<file path="src/rtl/time_load_pkg.sv">
// Shared definitions for the time-load controller: FSM encoding, control and status bit layout.
package time_load_pkg;

    typedef enum logic [1:0] {
        StIdle  = 2'd0,
        StArmed = 2'd1,
        StLoad  = 2'd2
    } state_e;

    localparam int unsigned CTRL_ARM_BIT       = 0;
    localparam int unsigned CTRL_DISARM_BIT    = 1;

    localparam int unsigned STAT_STATE_LSB     = 0;
    localparam int unsigned STAT_LOAD_DONE_BIT = 2;
    localparam int unsigned STAT_REARM_IGN_BIT = 3;
    localparam int unsigned STAT_CNT_LSB       = 16;

    function automatic logic [31:0] pack_status(input state_e     st,
                                                input logic       done,
                                                input logic       rearm,
                                                input logic [15:0] cnt);
        logic [31:0] w;
        w = '0;
        w[STAT_STATE_LSB +: 2]   = st;
        w[STAT_LOAD_DONE_BIT]    = done;
        w[STAT_REARM_IGN_BIT]    = rearm;
        w[STAT_CNT_LSB +: 16]    = cnt;
        return w;
    endfunction

endpackage

</file>
<file path="src/rtl/time_load_ctrl_if.sv">
// Software register and timestamp bundle between a host (master) and the time-load controller (slave).
interface time_load_ctrl_if;

    logic [31:0] ld_time_msw;
    logic [31:0] ld_time_lsw;
    logic [31:0] ctrl_word;
    logic        sync_in;
    logic [63:0] time_out;
    logic        load_pulse;
    logic [31:0] status_word;

    modport master (
        output ld_time_msw, ld_time_lsw, ctrl_word, sync_in,
        input  time_out, load_pulse, status_word
    );

    modport slave (
        input  ld_time_msw, ld_time_lsw, ctrl_word, sync_in,
        output time_out, load_pulse, status_word
    );

endinterface

</file>
<file path="src/rtl/time_load_ctrl_rise_detect.sv">
// Rising-edge detector; a level already high when reset releases is not reported as an edge.
module rise_detect (
    input  logic clk_i,
    input  logic rst_i,
    input  logic d_i,
    output logic rise_o
);

    logic prev_q;
    logic valid_q;

    always_ff @(posedge clk_i) begin
        if (rst_i) begin
            prev_q  <= 1'b0;
            valid_q <= 1'b0;
        end else begin
            prev_q  <= d_i;
            valid_q <= 1'b1;
        end
    end

    // valid_q masks the first post-reset cycle, when prev_q has not seen the real input yet.
    always_comb begin
        rise_o = valid_q & d_i & ~prev_q;
    end

endmodule

</file>
<file path="src/rtl/time_load_ctrl.sv">
// Free-running 64-bit timestamp that is loaded from a software shadow on a qualified external sync.
module time_load_ctrl
    import time_load_pkg::*;
#(
    parameter int unsigned SYNC_SKIP = 0,
    parameter int unsigned CNT_W     = 16
) (
    input  logic             user_clk,
    input  logic             user_rst,
    time_load_ctrl_if.slave  bus
);

    localparam int unsigned SKIP_W = (SYNC_SKIP > 0) ? $clog2(SYNC_SKIP + 1) : 1;

    logic arm_edge;
    logic disarm_edge;
    logic sync_edge;

    state_e              state_q,      state_d;
    logic [63:0]         shadow_q,     shadow_d;
    logic [SKIP_W-1:0]   skip_cnt_q,   skip_cnt_d;
    logic                load_done_q,  load_done_d;
    logic                rearm_ign_q,  rearm_ign_d;
    logic [CNT_W-1:0]    load_count_q, load_count_d;
    logic [63:0]         time_q,       time_d;
    logic                load_pulse_q, load_pulse_d;
    logic [31:0]         status_q,     status_d;

    logic unused_ctrl;
    assign unused_ctrl = ^bus.ctrl_word[31:2];

    rise_detect u_arm_edge (
        .clk_i  (user_clk),
        .rst_i  (user_rst),
        .d_i    (bus.ctrl_word[CTRL_ARM_BIT]),
        .rise_o (arm_edge)
    );

    rise_detect u_disarm_edge (
        .clk_i  (user_clk),
        .rst_i  (user_rst),
        .d_i    (bus.ctrl_word[CTRL_DISARM_BIT]),
        .rise_o (disarm_edge)
    );

    rise_detect u_sync_edge (
        .clk_i  (user_clk),
        .rst_i  (user_rst),
        .d_i    (bus.sync_in),
        .rise_o (sync_edge)
    );

    always_comb begin
        state_d      = state_q;
        shadow_d     = shadow_q;
        skip_cnt_d   = skip_cnt_q;
        load_done_d  = load_done_q;
        rearm_ign_d  = rearm_ign_q;
        load_count_d = load_count_q;
        time_d       = time_q + 64'd1;
        load_pulse_d = 1'b0;

        unique case (state_q)
            StIdle: begin
                // A sync coinciding with the arm is deliberately not examined here.
                if (arm_edge) begin
                    shadow_d    = {bus.ld_time_msw, bus.ld_time_lsw};
                    skip_cnt_d  = SKIP_W'(SYNC_SKIP);
                    load_done_d = 1'b0;
                    rearm_ign_d = 1'b0;
                    state_d     = StArmed;
                end
            end
            StArmed: begin
                if (arm_edge) begin
                    rearm_ign_d = 1'b1;
                end
                if (disarm_edge) begin
                    state_d = StIdle;
                end else if (sync_edge) begin
                    if (skip_cnt_q == '0) begin
                        state_d = StLoad;
                    end else begin
                        skip_cnt_d = skip_cnt_q - SKIP_W'(1);
                    end
                end
            end
            StLoad: begin
                if (arm_edge) begin
                    rearm_ign_d = 1'b1;
                end
                time_d       = shadow_q;
                load_pulse_d = 1'b1;
                load_done_d  = 1'b1;
                if (load_count_q != '1) begin
                    load_count_d = load_count_q + CNT_W'(1);
                end
                state_d = StIdle;
            end
            default: state_d = StIdle;
        endcase

        status_d = pack_status(state_q, load_done_q, rearm_ign_q, 16'(load_count_q));
    end

    always_ff @(posedge user_clk) begin
        if (user_rst) begin
            state_q      <= StIdle;
            shadow_q     <= '0;
            skip_cnt_q   <= '0;
            load_done_q  <= 1'b0;
            rearm_ign_q  <= 1'b0;
            load_count_q <= '0;
            time_q       <= '0;
            load_pulse_q <= 1'b0;
            status_q     <= '0;
        end else begin
            state_q      <= state_d;
            shadow_q     <= shadow_d;
            skip_cnt_q   <= skip_cnt_d;
            load_done_q  <= load_done_d;
            rearm_ign_q  <= rearm_ign_d;
            load_count_q <= load_count_d;
            time_q       <= time_d;
            load_pulse_q <= load_pulse_d;
            status_q     <= status_d;
        end
    end

    always_comb begin
        bus.time_out    = time_q;
        bus.load_pulse  = load_pulse_q;
        bus.status_word = status_q;
    end

endmodule

</file>
<file path="src/flat_wrapper.sv">
// flat-port wrapper written by rule: the top's interface ports become plain ports
module time_load_ctrl_flat import time_load_pkg::*;
#(
    parameter int unsigned SYNC_SKIP = 0,
    parameter int unsigned CNT_W     = 16
)
  (user_clk, user_rst, bus_ld_time_msw, bus_ld_time_lsw, bus_ctrl_word, bus_sync_in, bus_time_out, bus_load_pulse, bus_status_word);
  time_load_ctrl_if bus_i ();
  input  logic user_clk;
  input  logic user_rst;
  input wire logic [$bits(bus_i.ld_time_msw)-1:0] bus_ld_time_msw;
  input wire logic [$bits(bus_i.ld_time_lsw)-1:0] bus_ld_time_lsw;
  input wire logic [$bits(bus_i.ctrl_word)-1:0] bus_ctrl_word;
  input wire logic [$bits(bus_i.sync_in)-1:0] bus_sync_in;
  output wire logic [$bits(bus_i.time_out)-1:0] bus_time_out;
  output wire logic [$bits(bus_i.load_pulse)-1:0] bus_load_pulse;
  output wire logic [$bits(bus_i.status_word)-1:0] bus_status_word;
  assign bus_i.ld_time_msw = bus_ld_time_msw;
  assign bus_i.ld_time_lsw = bus_ld_time_lsw;
  assign bus_i.ctrl_word = bus_ctrl_word;
  assign bus_i.sync_in = bus_sync_in;
  assign bus_time_out = bus_i.time_out;
  assign bus_load_pulse = bus_i.load_pulse;
  assign bus_status_word = bus_i.status_word;
  time_load_ctrl #(.SYNC_SKIP(SYNC_SKIP), .CNT_W(CNT_W)) u_core (.user_clk(user_clk), .user_rst(user_rst), .bus(bus_i));
endmodule
</file>
<file path="config.mk">
export PLATFORM = ihp-sg13g2
export DESIGN_NAME = time_load_ctrl_flat
export DESIGN_NICKNAME = d
export VERILOG_FILES = /design/src/rtl/time_load_pkg.sv /design/src/rtl/time_load_ctrl_if.sv /design/src/rtl/time_load_ctrl_rise_detect.sv /design/src/rtl/time_load_ctrl.sv /design/src/flat_wrapper.sv
export SDC_FILE = /design/constraint.sdc
export NUM_CORES = 1
export LEC_CHECK = 0
export ABC_AREA = 1
export ABC_CLOCK_PERIOD_IN_PS = 4000
export BUFFER_PORTS_ARGS = -buffer_cell sg13g2_buf_2
export CAP_MARGIN = 25
export CORE_AREA = 25 25 150 245
export CTS_CLUSTER_DIAMETER = 50
export DETAILED_ROUTE_END_ITERATION = 7
export DIE_AREA = 0 0 175 270
export PLACE_DENSITY = 0.81
export SYNTH_ARGS = -nofsm -noshare
export SYNTH_HDL_FRONTEND = slang
export SYNTH_HIERARCHICAL = 1
export SYNTH_SLANG_ARGS = --single-unit
</file>
<file path="constraint.sdc">
create_clock -name user_clk -period 4 [get_ports user_clk]
set_clock_uncertainty 0.15 [all_clocks]
set_input_delay 0.8 -clock user_clk [delete_from_list [all_inputs] [get_ports user_clk]]
set_output_delay 0.8 -clock user_clk [all_outputs]
set_load 0.1 [all_outputs]
</file>
<file path="ihp-sg13g2_excerpts/config.mk">
# From ihp-sg13g2/config.mk (excerpt)
# A value set with ?= is a default, which the design's own settings replace.
export DONT_USE_CELLS += \
sg13g2_lgcp_1 \
sg13g2_sighold \
sg13g2_slgcp_1 \
sg13g2_dfrbp_2
export IO_PLACER_V ?= Metal2
export IO_PLACER_H ?= Metal3
export CORE_MARGIN ?= 17.5
export PLACE_DENSITY ?= 0.65
export MIN_ROUTING_LAYER    ?= Metal2
export MAX_ROUTING_LAYER    ?= Metal5
</file>
<file path="ihp-sg13g2_excerpts/tech.lef">
# From ihp-sg13g2/lef/sg13g2_tech.lef (excerpt)
LAYER Metal2
  TYPE ROUTING ;
  DIRECTION VERTICAL ;
  PITCH 0.48 ;
  WIDTH 0.20 ;
END Metal2
LAYER Metal3
  TYPE ROUTING ;
  DIRECTION HORIZONTAL ;
  PITCH 0.42 ;
  WIDTH 0.20 ;
END Metal3
LAYER Metal4
  TYPE ROUTING ;
  DIRECTION VERTICAL ;
  PITCH 0.48 ;
  WIDTH 0.20 ;
END Metal4
LAYER Metal5
  TYPE ROUTING ;
  DIRECTION HORIZONTAL ;
  PITCH 0.42 ;
  WIDTH 0.20 ;
END Metal5
# From ihp-sg13g2/lef/sg13g2_stdcell.lef (excerpt)
SITE CoreSite
  CLASS CORE ;
  SIZE 0.48 BY 3.78 ;
END CoreSite
</file>
<file path="ihp-sg13g2_excerpts/setRC.tcl">
# From ihp-sg13g2/setRC.tcl (excerpt)
# kohm/um and pF/um, for estimates until the routed wires are extracted.
set_layer_rc -layer Metal2 -resistance 2.53519E-03 -capacitance 1.69121E-04
set_layer_rc -layer Metal3 -resistance 1.54329E-03 -capacitance 1.82832E-04
set_layer_rc -layer Metal4 -resistance 6.31424E-04 -capacitance 1.66454E-04
set_layer_rc -layer Metal5 -resistance 6.84051E-04 -capacitance 8.57431E-05
set_wire_rc -signal -resistance 2.07259E-03 -capacitance 1.73072E-04
set_wire_rc -clock -resistance 2.48603E-03 -capacitance 1.44812E-04
</file>
<file path="ihp-sg13g2_excerpts/cells.lib">
/* Excerpt of the cell library that the flow read, with its values unchanged. It holds, for a
   selection of cell families, the type with the most total area after synthesis of the first run.
   It also covers part of the worst setup path after synthesis of the first run. Delay tables are
   given for some arcs of that path, cut to the rows and columns near its slews and loads. Of an
   arc's conditions, only those that set its delay on the path are kept. Other cells, attributes and
   tables are omitted. */
/* ihp-sg13g2/lib/sg13g2_stdcell_typ_1p20V_25C.lib */
library (sg13g2_stdcell_typ_1p20V_25C) {
  delay_model : table_lookup;
  capacitive_load_unit (1,pf);
  leakage_power_unit : "1pW";
  time_unit : "1ns";
  voltage_unit : "1V";
  nom_temperature : 25;
  nom_voltage : 1.2;
  operating_conditions (sg13g2_stdcell_typ_1p20V_25C) {
    process : 1;
    temperature : 25;
    voltage : 1.2;
  }
  lu_table_template (TIMING_DELAY_7x7ds1) {
    variable_1 : input_net_transition;
    variable_2 : total_output_net_capacitance;
  }
  cell (sg13g2_a21oi_1) {
    area : 9.072;
    cell_leakage_power : 114.477;
    pin (Y) {
      direction : "output";
      function : "!((A1*A2)+B1)";
    }
    pin (A1) {
      direction : "input";
      capacitance : 0.00301392;
    }
    pin (A2) {
      direction : "input";
      capacitance : 0.00304949;
    }
    pin (B1) {
      direction : "input";
      capacitance : 0.00287829;
    }
  }
  cell (sg13g2_dfrbpq_1) {
    area : 48.9888;
    cell_leakage_power : 510.516;
    pin (Q) {
      direction : "output";
      function : "IQ";
      timing () {
        related_pin : "CLK";
        timing_sense : non_unate;
        timing_type : rising_edge;
        cell_rise (TIMING_DELAY_7x7ds1) {
          index_1 ("0.0186, 0.0966");
          index_2 ("0.108, 0.18");
          values ( \
            "0.456284, 0.655461", \
            "0.494267, 0.693571" \
          );
        }
      }
    }
    pin (CLK) {
      direction : "input";
      capacitance : 0.00276968;
    }
    pin (D) {
      direction : "input";
      capacitance : 0.00141962;
    }
    pin (RESET_B) {
      direction : "input";
      capacitance : 0.00508666;
    }
    ff (IQ,IQN) {
      clear : "RESET_B'";
      clocked_on : "CLK";
      next_state : "D";
    }
  }
  cell (sg13g2_inv_1) {
    area : 5.4432;
    cell_leakage_power : 63.0032;
    pin (Y) {
      direction : "output";
      function : "!(A)";
    }
    pin (A) {
      direction : "input";
      capacitance : 0.00286745;
    }
  }
  cell (sg13g2_nand2_1) {
    area : 7.2576;
    pin (Y) {
      direction : "output";
      function : "!(A*B)";
      timing () {
        related_pin : "A";
        timing_sense : negative_unate;
        timing_type : combinational;
        cell_fall (TIMING_DELAY_7x7ds1) {
          index_1 ("0.0966, 0.174");
          index_2 ("0.001, 0.0234");
          values ( \
            "0.0529312, 0.165599", \
            "0.0657727, 0.201198" \
          );
        }
      }
    }
    pin (A) {
      direction : "input";
      capacitance : 0.00288593;
    }
    pin (B) {
      direction : "input";
      capacitance : 0.00297812;
    }
  }
  cell (sg13g2_nor3_2) {
    area : 16.3296;
    pin (Y) {
      direction : "output";
      function : "!(A+B+C)";
      timing () {
        related_pin : "C";
        timing_sense : negative_unate;
        timing_type : combinational;
        cell_rise (TIMING_DELAY_7x7ds1) {
          index_1 ("0.174, 0.3294, 0.6408");
          index_2 ("0.001, 0.0468");
          values ( \
            "0.0837911, 0.313448", \
            "0.103388, 0.372808", \
            "0.131708, 0.469908" \
          );
        }
      }
    }
    pin (A) {
      direction : "input";
      capacitance : 0.00575969;
    }
    pin (B) {
      direction : "input";
      capacitance : 0.0057518;
    }
    pin (C) {
      direction : "input";
      capacitance : 0.00557185;
    }
  }
  cell (sg13g2_o21ai_1) {
    area : 9.072;
    cell_leakage_power : 126.64;
    pin (Y) {
      direction : "output";
      function : "!((A1+A2)*B1)";
    }
    pin (A1) {
      direction : "input";
      capacitance : 0.00337155;
    }
    pin (A2) {
      direction : "input";
      capacitance : 0.0033406;
    }
    pin (B1) {
      direction : "input";
      capacitance : 0.00320963;
    }
  }
  cell (sg13g2_xor2_1) {
    area : 14.5152;
    pin (X) {
      direction : "output";
      function : "(A^B)";
      timing () {
        related_pin : "B";
        timing_sense : positive_unate;
        timing_type : combinational;
        when : "!A";
        cell_fall (TIMING_DELAY_7x7ds1) {
          index_1 ("0.0966, 0.174, 0.3294");
          index_2 ("0.001, 0.0234, 0.039");
          values ( \
            "0.112178, 0.174534, 0.210026", \
            "0.133433, 0.197358, 0.233275", \
            "0.163567, 0.230612, 0.266597" \
          );
        }
      }
    }
    pin (A) {
      direction : "input";
      capacitance : 0.00574527;
    }
    pin (B) {
      direction : "input";
      capacitance : 0.00513561;
    }
  }
}
</file>
After elaboration in Yosys (flattened, before gate mapping)
Index checks and enable logic that the tools add are counted.
Widths: inputs -> output; s select.
{"block": "op_classes", "reduce_logical": 11, "eq_ne": 9, "bitwise_logic": 9, "mux": 16, "n_addsub": 3}
{"op": "$add 64x1->64 const B", "n": 1}
{"op": "$mux 64", "n": 1}
{"op": "$add 16x1->16 const B", "n": 1}
{"op": "$ne 16x16->1 const B", "n": 1}
{"op": "$mux 2", "n": 4}
{"op": "$mux 1", "n": 7}
{"op": "$and 1x1->1", "n": 6}
{"op": "$ne 2x1->1 const B", "n": 3}
{"op": "$pmux 1 s2", "n": 3}
{"op": "$reduce_and 2->1", "n": 3}
{"op": "$reduce_and 3->1", "n": 2}
{"op": "$reduce_bool 2->1", "n": 3}
{"op": "$pmux 2 s2", "n": 1}
{"op": "$reduce_and 4->1", "n": 1}
{"op": "$ne 3x1->1 const B", "n": 1}
{"op": "$ne 3x2->1 const B", "n": 1}
{"op": "$not 1->1", "n": 3}
{"op": "$eq 2x1->1 const B", "n": 1}
{"op": "$eq 2x2->1 const B", "n": 1}
{"op": "$logic_not 2->1", "n": 1}
{"op": "$ne 2x2->1 const B", "n": 1}
{"op": "$reduce_or 2->1", "n": 1}
{"op": "$sub 1x1->1 const B", "n": 1}
{"block": "word_totals", "reg_bits": 186, "in_bits": 99}

Longest topological paths before layout
Gate-level depths: netlist of the first run.
{"block": "depth", "depth_word": 5, "mapped_depth": 20}

Hierarchy
The synthesis of the first run kept the hierarchy.
{"module": "time_load_ctrl", "instances": 1, "seq_area_each_um2": 8279.1, "area_each_um2": 14137.5, "cells_per_inst": 881}
{"module": "rise_detect", "instances": 3, "seq_area_each_um2": 98.0, "area_each_um2": 147.0, "cells_per_inst": 8}

Worst setup path after synthesis of the first run
OpenSTA, ideal clock, no wires.
{"block": "synth_path", "path_type": "register to register", "startpoint": "register u_core.time_q[0] (netlist: u_core/bus.time_out[0])", "endpoint": "register u_core.time_q[47] (netlist: u_core/bus.time_out[47])", "synth_period_minus_slack_ns": 3.284, "t_required_ns": 3.726, "stages_incl_launch_ff": 18, "setup_time_ns": 0.124, "arrival_ns": 3.010, "setup_slack_ns": 0.716, "cell_sequence": "dfrbpq_1 > nand3_1 > nor3_2 > nand4_1 > nor3_2 > nand4_1 > nor3_2 > nand4_1 > nor3_2 > nand4_1 > nor3_2 > nand2_1 > nor2b_1 > nand3_1 > nor2_1 > nand3_1 > xor2_1 > a21oi_1"}
{"block": "synth_via", "elab_chain_cells": 2}
{"item": "start, declared", "line_no": "time_load_ctrl.sv:25", "text": "logic [63:0] time_q, time_d;"}
{"item": "start signal, assigned", "line_no": "time_load_ctrl.sv:124", "text": "time_q <= time_d;"}
{"item": "$add 64x1->64", "line_no": "time_load_ctrl.sv:60", "text": "time_d = time_q + 64'd1;"}
{"item": "$mux 64", "line_no": "time_load_ctrl.sv:63", "text": "unique case (state_q)"}
Every way passes these cells.
A chain may end at the register's enable or synchronous reset.

Worst setup path in the final report of the first run
{"block": "layout_path", "startpoint": "register u_core.time_q[0] (netlist: u_core/bus.time_out[0])", "endpoint": "register u_core.time_q[58] (netlist: u_core/bus.time_out[58])"}
The elaborated chain is that of the path after synthesis.

The excerpt's cells in the synthesized netlist of the first run
{"cell_type": "dfrbpq_1", "n": 175, "area_um2": 8573.0}
{"cell_type": "o21ai_1", "n": 123, "area_um2": 1115.9}
{"cell_type": "a21oi_1", "n": 89, "area_um2": 807.4}
{"cell_type": "inv_1", "n": 147, "area_um2": 800.2}
{"cell_type": "nand2_1", "n": 67, "area_um2": 486.3}
{"cell_type": "xor2_1", "n": 8, "area_um2": 116.1}
{"cell_type": "nor3_2", "n": 6, "area_um2": 98.0}
{"cell_type": "types not in the excerpt (24)", "n": 290, "area_um2": 2581.6}
{"cell_type": "total", "n": 905, "area_um2": 14578.4}

Slew, load and delay along the worst setup path after synthesis of the first run
OpenSTA, ideal clock, no wires.
{"block": "synth_launch", "path_type": "register to register", "launch_clk_at_ns": 0.0000}
{"cell_type": "dfrbpq_1", "arc": "CLK -> Q", "edges": "rise -> rise", "input_slew_ns": 0.0000, "fanout": 5, "load_cap_pF": 0.1150, "cell_delay_ns": 0.4666, "t_out_ns": 0.4666}
{"cell_type": "nand3_1", "arc": "A -> Y", "edges": "rise -> fall", "input_slew_ns": 0.4705, "fanout": 4, "load_cap_pF": 0.0140, "cell_delay_ns": 0.2556, "t_out_ns": 0.7222}
{"cell_type": "nor3_2", "arc": "C -> Y", "edges": "fall -> rise", "input_slew_ns": 0.2085, "fanout": 4, "load_cap_pF": 0.0117, "cell_delay_ns": 0.1437, "t_out_ns": 0.8659}
{"cell_type": "nand4_1", "arc": "A -> Y", "edges": "rise -> fall", "input_slew_ns": 0.1338, "fanout": 4, "load_cap_pF": 0.0140, "cell_delay_ns": 0.2043, "t_out_ns": 1.0702}
{"cell_type": "nor3_2", "arc": "C -> Y", "edges": "fall -> rise", "input_slew_ns": 0.2372, "fanout": 4, "load_cap_pF": 0.0117, "cell_delay_ns": 0.1490, "t_out_ns": 1.2192}
{"cell_type": "nand4_1", "arc": "A -> Y", "edges": "rise -> fall", "input_slew_ns": 0.1377, "fanout": 4, "load_cap_pF": 0.0140, "cell_delay_ns": 0.2057, "t_out_ns": 1.4248}
{"cell_type": "nor3_2", "arc": "C -> Y", "edges": "fall -> rise", "input_slew_ns": 0.2372, "fanout": 4, "load_cap_pF": 0.0117, "cell_delay_ns": 0.1490, "t_out_ns": 1.5738}
{"cell_type": "nand4_1", "arc": "A -> Y", "edges": "rise -> fall", "input_slew_ns": 0.1377, "fanout": 4, "load_cap_pF": 0.0140, "cell_delay_ns": 0.2057, "t_out_ns": 1.7795}
{"cell_type": "nor3_2", "arc": "C -> Y", "edges": "fall -> rise", "input_slew_ns": 0.2372, "fanout": 3, "load_cap_pF": 0.0088, "cell_delay_ns": 0.1334, "t_out_ns": 1.9129}
{"cell_type": "nand4_1", "arc": "A -> Y", "edges": "rise -> fall", "input_slew_ns": 0.1211, "fanout": 4, "load_cap_pF": 0.0140, "cell_delay_ns": 0.1996, "t_out_ns": 2.1125}
{"cell_type": "nor3_2", "arc": "C -> Y", "edges": "fall -> rise", "input_slew_ns": 0.1944, "fanout": 5, "load_cap_pF": 0.0148, "cell_delay_ns": 0.1569, "t_out_ns": 2.2694}
{"cell_type": "nand2_1", "arc": "A -> Y", "edges": "rise -> fall", "input_slew_ns": 0.1493, "fanout": 4, "load_cap_pF": 0.0114, "cell_delay_ns": 0.1209, "t_out_ns": 2.3903}
{"cell_type": "nor2b_1", "arc": "A -> Y", "edges": "fall -> rise", "input_slew_ns": 0.1309, "fanout": 2, "load_cap_pF": 0.0058, "cell_delay_ns": 0.0971, "t_out_ns": 2.4874}
{"cell_type": "nand3_1", "arc": "A -> Y", "edges": "rise -> fall", "input_slew_ns": 0.0854, "fanout": 2, "load_cap_pF": 0.0079, "cell_delay_ns": 0.1107, "t_out_ns": 2.5981}
{"cell_type": "nor2_1", "arc": "B -> Y", "edges": "fall -> rise", "input_slew_ns": 0.1462, "fanout": 2, "load_cap_pF": 0.0080, "cell_delay_ns": 0.1159, "t_out_ns": 2.7140}
{"cell_type": "nand3_1", "arc": "A -> Y", "edges": "rise -> fall", "input_slew_ns": 0.1037, "fanout": 1, "load_cap_pF": 0.0050, "cell_delay_ns": 0.0980, "t_out_ns": 2.8119}
{"cell_type": "xor2_1", "arc": "B -> X", "edges": "fall -> fall", "input_slew_ns": 0.1219, "fanout": 1, "load_cap_pF": 0.0030, "cell_delay_ns": 0.1249, "t_out_ns": 2.9368}
{"cell_type": "a21oi_1", "arc": "A1 -> Y", "edges": "fall -> rise", "input_slew_ns": 0.0901, "fanout": 1, "load_cap_pF": 0.0014, "cell_delay_ns": 0.0730, "t_out_ns": 3.0098}
{"block": "synth_capture", "arrival_ns": 3.0098, "t_required_ns": 3.7258, "setup_slack_ns": 0.7160}

==> results of run 1 <==
## layout make-up
| cell class | count | area (um^2) |
|---|---|---|
| Inverter | 151 | 829 |
| Clock buffer | 49 | 1500 |
| Fill cell | 1269 | 7820 |
| Sequential cell | 175 | 8570 |
| Multi-Input combinational cell | 521 | 4750 |
| Clock inverter | 15 | 81.6 |
| Timing Repair Buffer | 218 | 1870 |
| Tie cell | 187 | 1360 |
## kinds of logic (layout without fill, tap and decap cells)
family / Yosys count / in the layout / synth area share
simple gates: 279 / 279 / 0.167
compound gates: 224 / 224 / 0.142
buf+inv: 204 / 433 / 0.0834
flops: 175 / 175 / 0.588
xor+xnor: 18 / 18 / 0.0179
other cells: 5 / 187 / 0.00249
## synthesized netlist by cell type, drive strengths merged
library cell / number / area (um^2)
a21o: 2 / 25.4
a21oi: 89 / 807
a221oi: 2 / 29.0
a22oi: 8 / 86.8
and2: 1 / 9.07
and3: 1 / 12.7
buf: 53 / 386
dfrbpq: 175 / 8570
inv: 151 / 829
nand2: 69 / 508
nand2b: 22 / 200
nand3: 45 / 408
nand3b: 6 / 76.2
nand4: 11 / 120
nor2: 68 / 497
nor2b: 17 / 176
nor3: 30 / 316
nor4: 7 / 87.1
o21ai: 123 / 1120
or2: 2 / 18.1
tiehi: 4 / 29.0
tielo: 1 / 7.26
xnor2: 10 / 145
xor2: 8 / 116
## per-layer routing
metal / GRT usage / vias up
Metal5: 0 / -
Metal4: 0.00404 / 2
Metal3: 0.123 / 172
Metal2: 0.236 / 2965
Metal1: - / 3704
## power by group through the flow
stage | registers (mW) | clock network, mW | logic [mW]
floorplan | 2.48 | 0 | 0.108
global placement | 2.46 | 0 | 0.176
detailed placement | 2.46 | 0 | 0.180
CTS | 2.44 | 1.78 | 0.182
global route | 2.45 | 1.86 | 0.207
finish | 2.44 | 1.76 | 0.186
## how the worst max path moves through the flow
stage	end	slack [ns]	cells past startpoint
2_1_floorplan	u_core/bus.time_out[47]	0.72	17
3_3_place_gp	u_core/bus.time_out[61]	0.52	17
3_5_place_dp	u_core/bus.time_out[61]	0.29	17
4_1_cts	u_core/bus.time_out[57]	0.16	17
5_1_grt	u_core/bus.time_out[58]	0.05	20
6_report	u_core/bus.time_out[58]	0.39	20
## registers in the layout, summed over array words and instances, names as in the netlist
name,flops
u_core/bus.load_pulse,1
u_core/bus.status_word,20
u_core/bus.time_out,64
u_core/load_count_q,16
u_core/load_done_q,1
u_core/rearm_ign_q,1
u_core/shadow_q,64
u_core/state_q,2
u_core/u_arm_edge/prev_q,1
u_core/u_arm_edge/valid_q,1
u_core/u_disarm_edge/prev_q,1
u_core/u_disarm_edge/valid_q,1
u_core/u_sync_edge/prev_q,1
u_core/u_sync_edge/valid_q,1
## per-stage QoR
stage / hold WS [ns] / total power, mW / instances / worst slack (ns)
after detailed placement: 0.114 / 2.64 / 1245 / 0.287
after global routing: 0.108 / 4.52 / 1316 / 0.0504
final: 0.112 / 4.39 / 1316 / 0.388
after floorplan: 0.0993 / 2.59 / 1087 / 0.716
after global placement: 0.111 / 2.64 / 1245 / 0.519
after CTS: 0.110 / 4.41 / 1309 / 0.162
## worst register-to-register path, stage delays in order, from the launching register on
cell	delay [ns]
dfrbpq_1	0.23
nand3_1	0.20
nor3_2	0.20
nand4_1	0.16
buf_4	0.11
nor3_2	0.14
nand4_1	0.15
buf_2	0.12
nor3_2	0.13
nand4_1	0.25
nor2_1	0.17
nand2_1	0.14
nor2b_1	0.13
nand3_1	0.14
nor4_2	0.20
nand3_1	0.26
nor2b_2	0.18
nand2_1	0.12
nor2_1	0.09
xnor2_1	0.11
a22oi_1	0.08
==> impl_metrics.toml, run 1 <==
[status]
status = "finished, violations left"
violations = "fanout limit"

[sta]
slew_headroom = 0.821
tns_ns = 0
drv_fanout = 1
fmax_ghz = 0.277
rsz0062_at_grt = "false"
setup_violations = 0
worstMarginPinSlew_ns = 0.448
period_share = 0.903
timing.final.hold_violations = 0
finalMaxSlewViolations = 0
min_period_ns = 3.61

[routing]
drt-pass1-iter-count = 5
routed_via_density = 5.20
routedWlPerCell_um = 23.1
wl_metal4_um = 1160
drt-total-wl_um = 30400
postRouteAntennaNets = 0
wl_metal3_um = 12300
vias = 6843
wl_metal2_um = 17000
drc = 0
top_layer = "Metal5"
initialDrtViolationCount = 476

[min_path]
hold_class = "flip-flop to flip-flop"
holdPathEnd = "u_core/bus.status_word[3]"
hp-start = "u_core/rearm_ign_q"
hold_depth = 2

[power_and_ir_drop]
swShare = 0.162
p_leak_nw = 598
p_sw_mw = 0.712
power_density_mw_per_mm2 = 231
clkPwrFrac = 0.401
max-vdd-ir-drop_v = 0.00339
internal_power_mw = 3.68
combPwrFrac = 0.042
power.share.sequential = 0.557

[floorplan]
tap_cells = 0
dieArea_mm2 = 0.0473
die_h_um = 270
num_rows = 57
ios = 196
core_mm2 = 0.0268
initial_core_util = 0.544
die_width_um = 175

[setup_path]
critPathKind = "flip-flop to flip-flop"
r2r_slack_ns = 0.39
worstPathMaxFanout = 5
startpoint = "u_core/bus.time_out[0]"
max_stage_delay_ns = 0.26
crit_family = "simple AND/OR/NAND/NOR gates"
worstSetupEndpointType = "flip-flop"
rr_endpoint = "u_core/bus.time_out[58]"
setup.worst_path.start_class = "flip-flop"
reg2reg_depth = 20
path_cells = "nand3_1 -> nor3_2 -> nand4_1 -> buf_4 -> nor3_2 -> nand4_1 -> buf_2 -> nor3_2 -> nand4_1 -> nor2_1 -> nand2_1 -> nor2b_1 -> nand3_1 -> nor4_2 -> nand3_1 -> nor2b_2 -> nand2_1 -> nor2_1 -> xnor2_1 -> a22oi_1"
r2r-start = "u_core/bus.time_out[0]"
path_buf_inv = 2
required_ns = 4.07
crit_arrival_ns = 3.68
crit_slowest_cell = "nand3_1"

[clock_tree]
cts_root_buf = "buf_8"
clkTransAtPathRegs_ns = 0.03
post_cts_resized = 0
cts.sinks = 175
cts_made_buffers = 49
postCtsSetupBuffers = 0
cts_tree = "done"
hold_buffers = 0
htree_levels = 5
clk_path_buf_depth = 3
clk_latency_ns = 0.37

[layout]
final_cell_mix = "dfrbpq_1 (175), tiehi (175), inv_1 (162)"
antenna_cells = 0
final_cell_area_mm2 = 0.0190
synthToLayoutAreaGrowth_pct = 30.1
final_core_util = 0.708
nNetsFinal = 1402
drive_gt1_frac = 0.171

[yosys]
synth_area_mm2 = 0.0146
synth_area_per_cell_um2 = 16.1
synth-seq-cells = 175
synth_cell_types = 31
ys_warn_count = 7
ys_seq_area_frac = 0.588
syn_inst = 905

[global_route]
overflow = 0
grt_pass1_wl_um = 47100
antenna_found_initial = 0
track_usage = 0.0874
grt_start_max_net_pins = 17
grt_pass1_vias = 6897

[placed_design]
hpwl_um = 23500
gp_congestion = 0.537
placed_cell_area_mm2 = 0.0173
port_buffers = 153

[run]
cap_viol_max_count = 0
Note: power is estimated with default switching activity, not from simulation.
==> run 2, diff against run 1 <==
ABC_CLOCK_PERIOD_IN_PS = 4200   (was 4000)
CORE_AREA = 25 25 150 246   (was 25 25 150 245)
DIE_AREA = 0 0 175 271   (was 0 0 175 270)
PLACE_DENSITY = 0.82   (was 0.81)
SYNTH_HIERARCHICAL = not set   (was 1)
clock period = 4.2 ns   (was 4 ns; I/O delays follow)
==> run 2 against run 1 <==
The flow still finishes with violations (fanout limit). Utilization down 0.77 points. Register-to-register slack better by 0.49 ns. Worst hold slack better by 0.015 ns. Sequential cell count down 2. Critical endpoint is now u_core.bus.time_out[63]. Largest cell class unchanged.
==> impl_metrics.toml, run 2 <==
[global_route]
grt_pass1_wl_um = 47400
grt_pass1_vias = 7104
overflow = 0
antenna_found_initial = 0
track_usage = 0.0867
grt_start_max_net_pins = 17

[sta]
period_share = 0.792
rsz0062_at_grt = "false"
fmax_ghz = 0.301
finalMaxSlewViolations = 0
worstMarginPinSlew_ns = 0.378
min_period_ns = 3.33
timing.final.hold_violations = 0
drv_fanout = 1
tns_ns = 0
holdWs_ns = 0.127
slew_headroom = 0.849
setup_violations = 0

[floorplan]
ios = 196
die_h_um = 271
num_rows = 58
core_mm2 = 0.0273
die_width_um = 175
tap_cells = 0
dieArea_mm2 = 0.0474
initial_core_util = 0.543

[clock_tree]
cts_root_buf = "buf_8"
clk_latency_ns = 0.36
htree_levels = 5
post_cts_resized = 0
hold_buffers = 0
clkTransAtPathRegs_ns = 0.03
cts_tree = "done"
clk_path_buf_depth = 3
cts.sinks = 173
postCtsSetupBuffers = 0
cts_made_buffers = 49

[yosys]
yosys.area.top_type = "dfrbpq_1"
ys_warn_count = 1
netlist_top_cells_count = "dfrbpq_1 (173), inv_1 (158), o21ai_1 (127)"
synth_cell_types = 29
syn_inst = 940
synth_area_per_cell_um2 = 15.7
ys_seq_area_frac = 0.573
ys.flop_type = "dfrbpq_1"
synth_area_mm2 = 0.0148
synth-seq-cells = 173
synthMostInstantiatedCell = "dfrbpq_1"
synthTopCellsByArea = "dfrbpq_1 (57%), o21ai_1 (7.8%), a21oi_1 (5.9%), inv_1 (5.8%), nor2_1 (3.9%)"
synth_top_area_share = 0.573

[routing]
vias = 6899
drc = 0
drt-pass1-iter-count = 4
routedWlPerCell_um = 22.7
drt-total-wl_um = 30400
routed_via_density = 5.14
initialDrtViolationCount = 400
postRouteAntennaNets = 0

[placed_design]
port_buffers = 153
placed_cell_area_mm2 = 0.0175
dp_cells = 1279
hpwl_um = 24000
gp_congestion = 0.534

[power_and_ir_drop]
max-vdd-ir-drop_v = 0.00703
power_density_mw_per_mm2 = 222
p_leak_nw = 617

[setup_path]
worstSetupEndpointType = "flip-flop"
crit_family = "simple AND/OR/NAND/NOR gates"
worstPathMaxFanout = 6
path_buf_inv = 0
setup.worst_path.start_class = "flip-flop"
required_ns = 4.29
max_stage_delay_ns = 0.37
critPathKind = "flip-flop to flip-flop"
crit_slowest_cell = "nand4_1"
crit_top_cell = "nor3_2"
r2r-start = "u_core.bus.time_out[0]"
path_cells = "nand2_2 -> nor3_2 -> nand4_1 -> nor3_2 -> nand4_1 -> nor3_2 -> nand4_1 -> nor3_2 -> nand2_2 -> nor2b_2 -> nand2_2 -> nor3_2 -> nand4_1 -> nor3_2 -> nand4_1 -> nor2b_1 -> nor2b_2"
startpoint = "u_core.bus.time_out[0]"
crit_arrival_ns = 3.42

[layout]
final_cell_mix = "dfrbpq_1 (173), tiehi (173), inv_1 (171)"
drive_gt1_frac = 0.164
final_core_util = 0.700
synthToLayoutAreaGrowth_pct = 29.1
stdcell_count = 1341
final_cell_area_mm2 = 0.0191
antenna_cells = 0
nNetsFinal = 1429

[min_path]
hold_class = "flip-flop to flip-flop"
hp-start = "u_core.rearm_ign_q"

[status]
violations = "fanout limit"
status = "finished, violations left"

[run]
cap_viol_max_count = 0
[run 2: changes by cell type after synthesis, moves of 4 or more]
cell and change:
nor2_1 +13, xnor2_1 +7, nand2b_1 -9, o21ai_1 +4, inv_1 +11, nand3_1 -18
nand4_1 +5, nor3_1 +11, nand2_1 +10, a21oi_1 +8
[run 2: kinds of logic after synthesis]
kind of cell	count (synthesis)	share of synthesized area
other cells	2	0.000981
simple gates	291	0.170
flops	173	0.573
xor+xnor	22	0.0216
compound gates	238	0.148
buf+inv	214	0.0866
[run 2: metrics by stage]
step	power, mW	setup slack, ns
after floorplan	2.51	1.35
final	4.24	0.874
after global placement	2.57	0.989
after detailed placement	2.58	0.879
after global routing	4.35	0.447
after CTS	4.25	0.882
[run 2: worst paths after layout]
check                           slack (ns)                         to  depth (start not counted)
worst min-delay path                  0.13  u_core.bus.status_word[3]                          1
worst max register to register        0.87    u_core.bus.time_out[63]                         17
worst max-delay path                  0.87    u_core.bus.time_out[63]                         17
worst min register to register        0.13  u_core.bus.status_word[3]                          1
[run 2: final cells by class]
| class | instances | area [um^2] |
|---|---|---|
| clock inverters | 13 | 70.8 |
| repair buffers | 211 | 1810 |
| fillers | 1324 | 8160 |
| clock buffers | 49 | 1500 |
| flip-flops and latches | 173 | 8480 |
| tie cells | 185 | 1340 |
| multi-input cells | 551 | 5020 |
| inverters | 159 | 867 |
[run 2: per-layer routing]
| metal | wire [um] | track usage | share of wire |
|---|---|---|---|
| Metal2 | 16900 | 0.232 | 0.56 |
| Metal5 | 0 | 0 | 0 |
| Metal3 | 12700 | 0.126 | 0.42 |
| Metal4 | 766 | 0 | 0.025 |
[run 2: report_power, final]
| group | internal (mW) | switching [mW] | total (mW) |
|---|---|---|---|
| logic | 0.0590 | 0.176 | 0.235 |
| registers | 2.31 | 0.0200 | 2.33 |
| clock network | 1.14 | 0.537 | 1.68 |
[run 2: worst reg2reg max path, delay by kind of cell, from the launching register on]
family / cells / stage delay [ns]
flip-flops: 1 / 0.22
AND/OR/NAND/NOR: 17 / 2.85
==> run 3, diff against run 2 <==
ABC_CLOCK_PERIOD_IN_PS = 2800   (was 4200)
CORE_AREA = 25 25 158 259   (was 25 25 150 246)
DIE_AREA = 0 0 183 284   (was 0 0 175 271)
PLACE_DENSITY = 0.77   (was 0.82)
clock period = 2.8 ns   (was 4.2 ns; I/O delays follow)
==> run 3 against run 2 <==
The run ends with fanout limit, setup timing unresolved. Sequential power is 50% higher. Power rose by 51%. Non-clock buffer count up 76. Setup slack worse by 0.88 ns. Critical endpoint is now u_core.bus.time_out[16]. Largest cell class unchanged. Highest routed layer is now Metal5.
==> impl_metrics.toml, run 3 (synthesis results as in run 2) <==
[placed_design]
gp_congestion = 0.544
placed_cell_area_mm2 = 0.0176
hpwl_um = 24600
port_buffers = 153
dp_cells = 1294
dp_slack_ns = -0.135

[floorplan]
die_h_um = 284
tap_cells = 0
num_rows = 61
dieArea_mm2 = 0.0520
core_mm2 = 0.0305
ios = 196
die_width_um = 183
initial_core_util = 0.484

[setup_path]
crit_slowest_cell = "dfrbpq_2"
crit_top_cell = "buf_1"
required_ns = 2.89
path_buf_inv = 23
worstSetupEndpointType = "flip-flop"
max_stage_delay_ns = 0.19
r2r_slack_ns = -0.005
critPathKind = "flip-flop to flip-flop"
crit_family = "buffers and inverters"
worstPathMaxFanout = 5
rr_endpoint = "u_core.bus.time_out[16]"
setup.worst_path.start_class = "flip-flop"
crit_path_end = "u_core.bus.time_out[16]"
r2r-start = "u_core.bus.time_out[1]"
crit_arrival_ns = 2.90
startpoint = "u_core.bus.time_out[1]"
reg2reg_depth = 32
path_depth = 32

[layout]
final_cell_mix = "tiehi (173), inv_1 (169), dfrbpq_1 (169)"
stdcell_count = 1417
n_fill_cell = 1562
final_cell_area_mm2 = 0.0198
final_common_cell = "tiehi"
drive_gt1_frac = 0.185
antenna_cells = 0
synthToLayoutAreaGrowth_pct = 34.0
nNetsFinal = 1505

[sta]
slew_headroom = 0.859
min_period_ns = 2.81
fmax_ghz = 0.356
drv_fanout = 1
worstMarginPinSlew_ns = 0.355
setup_violations = 1
finalMaxSlewViolations = 0
period_share = 1.00
timing.final.hold_violations = 0
timing.final.ws_setup_ns = -0.00533
rsz0062_at_grt = "true"

[routing]
drc = 0
drt-total-wl_um = 33100
routed_via_density = 5.23
drt-pass1-iter-count = 4
postRouteAntennaNets = 0
initialDrtViolationCount = 502
routedWlPerCell_um = 23.3
vias = 7405

[min_path]
hold_class = "flip-flop to flip-flop"

[power_and_ir_drop]
max-vdd-ir-drop_v = 0.00327
p_leak_nw = 779
power_density_mw_per_mm2 = 322
finalPower_mw = 6.38

[clock_tree]
htree_levels = 5
clkTransAtPathRegs_ns = 0.03
cts_root_buf = "buf_8"
hold_buffers = 0
cts_tree = "done"
clk_latency_ns = 0.37
cts_made_buffers = 49
cts.sinks = 173
clk_path_buf_depth = 3

[global_route]
track_usage = 0.0836
overflow = 0
grt_pass1_vias = 7221
grt_pass1_wl_um = 49400
grt_start_max_net_pins = 17
antenna_found_initial = 0

[run]
cap_viol_max_count = 0

[status]
status = "finished, violations left"
violations = "fanout limit, setup timing"
run 3: metal layers:
metal   global-route usage  part of all wire  wire, um
Metal5                   0           0.00027         9
Metal4             0.00103             0.034      1130
Metal3               0.121              0.41     13400
Metal2               0.224              0.56     18500
run 3: worst min path at each step:
stage                                   from                   endpoint  cells after the start
final                     u_core.load_done_q  u_core.bus.status_word[2]                      1
after global routing      u_core.load_done_q  u_core.bus.status_word[2]                      1
after CTS                 u_core.load_done_q  u_core.bus.status_word[2]                      1
after detailed placement  u_core.load_done_q  u_core.bus.status_word[2]                      1
after global placement    u_core.load_done_q  u_core.bus.status_word[2]                      1
after floorplan           u_core.load_done_q  u_core.bus.status_word[2]                      1
run 3: layout make-up:
cell class / instances / area [um^2] / share of cell area
inverters: 159 / 871 / 0.0439
repair buffers: 287 / 2400 / 0.121
clock buffers: 49 / 1500 / 0.0759
tie cells: 185 / 1340 / 0.0677
flip-flops and latches: 173 / 8480 / 0.428
clock inverters: 13 / 70.8 / 0.00357
multi-input cells: 551 / 5150 / 0.260
run 3: stage by stage:
step	hold slack (ns)	utilization	TNS, ns
6_report	0.121	0.649	-0.00533
4_1_cts	0.121	0.632	-0.00540
2_1_floorplan	0.106	-	0
3_5_place_dp	0.114	0.577	-0.626
3_3_place_gp	0.117	0.577	-0.0389
5_1_grt	0.142	0.649	-1.54
run 3: worst reg2reg max path, delay by kind of cell, from the launching register on:
| family | cells | stage delay [ns] |
|---|---|---|
| compound gates | 1 | 0.05 |
| buf+inv | 23 | 1.62 |
| flops | 1 | 0.19 |
| simple gates | 8 | 0.66 |
run 3: what timing repair did:
action	CTS	global route
setup buffers	10	52
resized for setup	4	29
pin swaps	7	17
endpoints found under the setup margin	8	20
run 3: report_power, final:
part	internal, mW	total (mW)	switching, mW
registers	3.46	3.49	0.0292
logic	0.0914	0.363	0.271
clock network	1.71	2.53	0.820
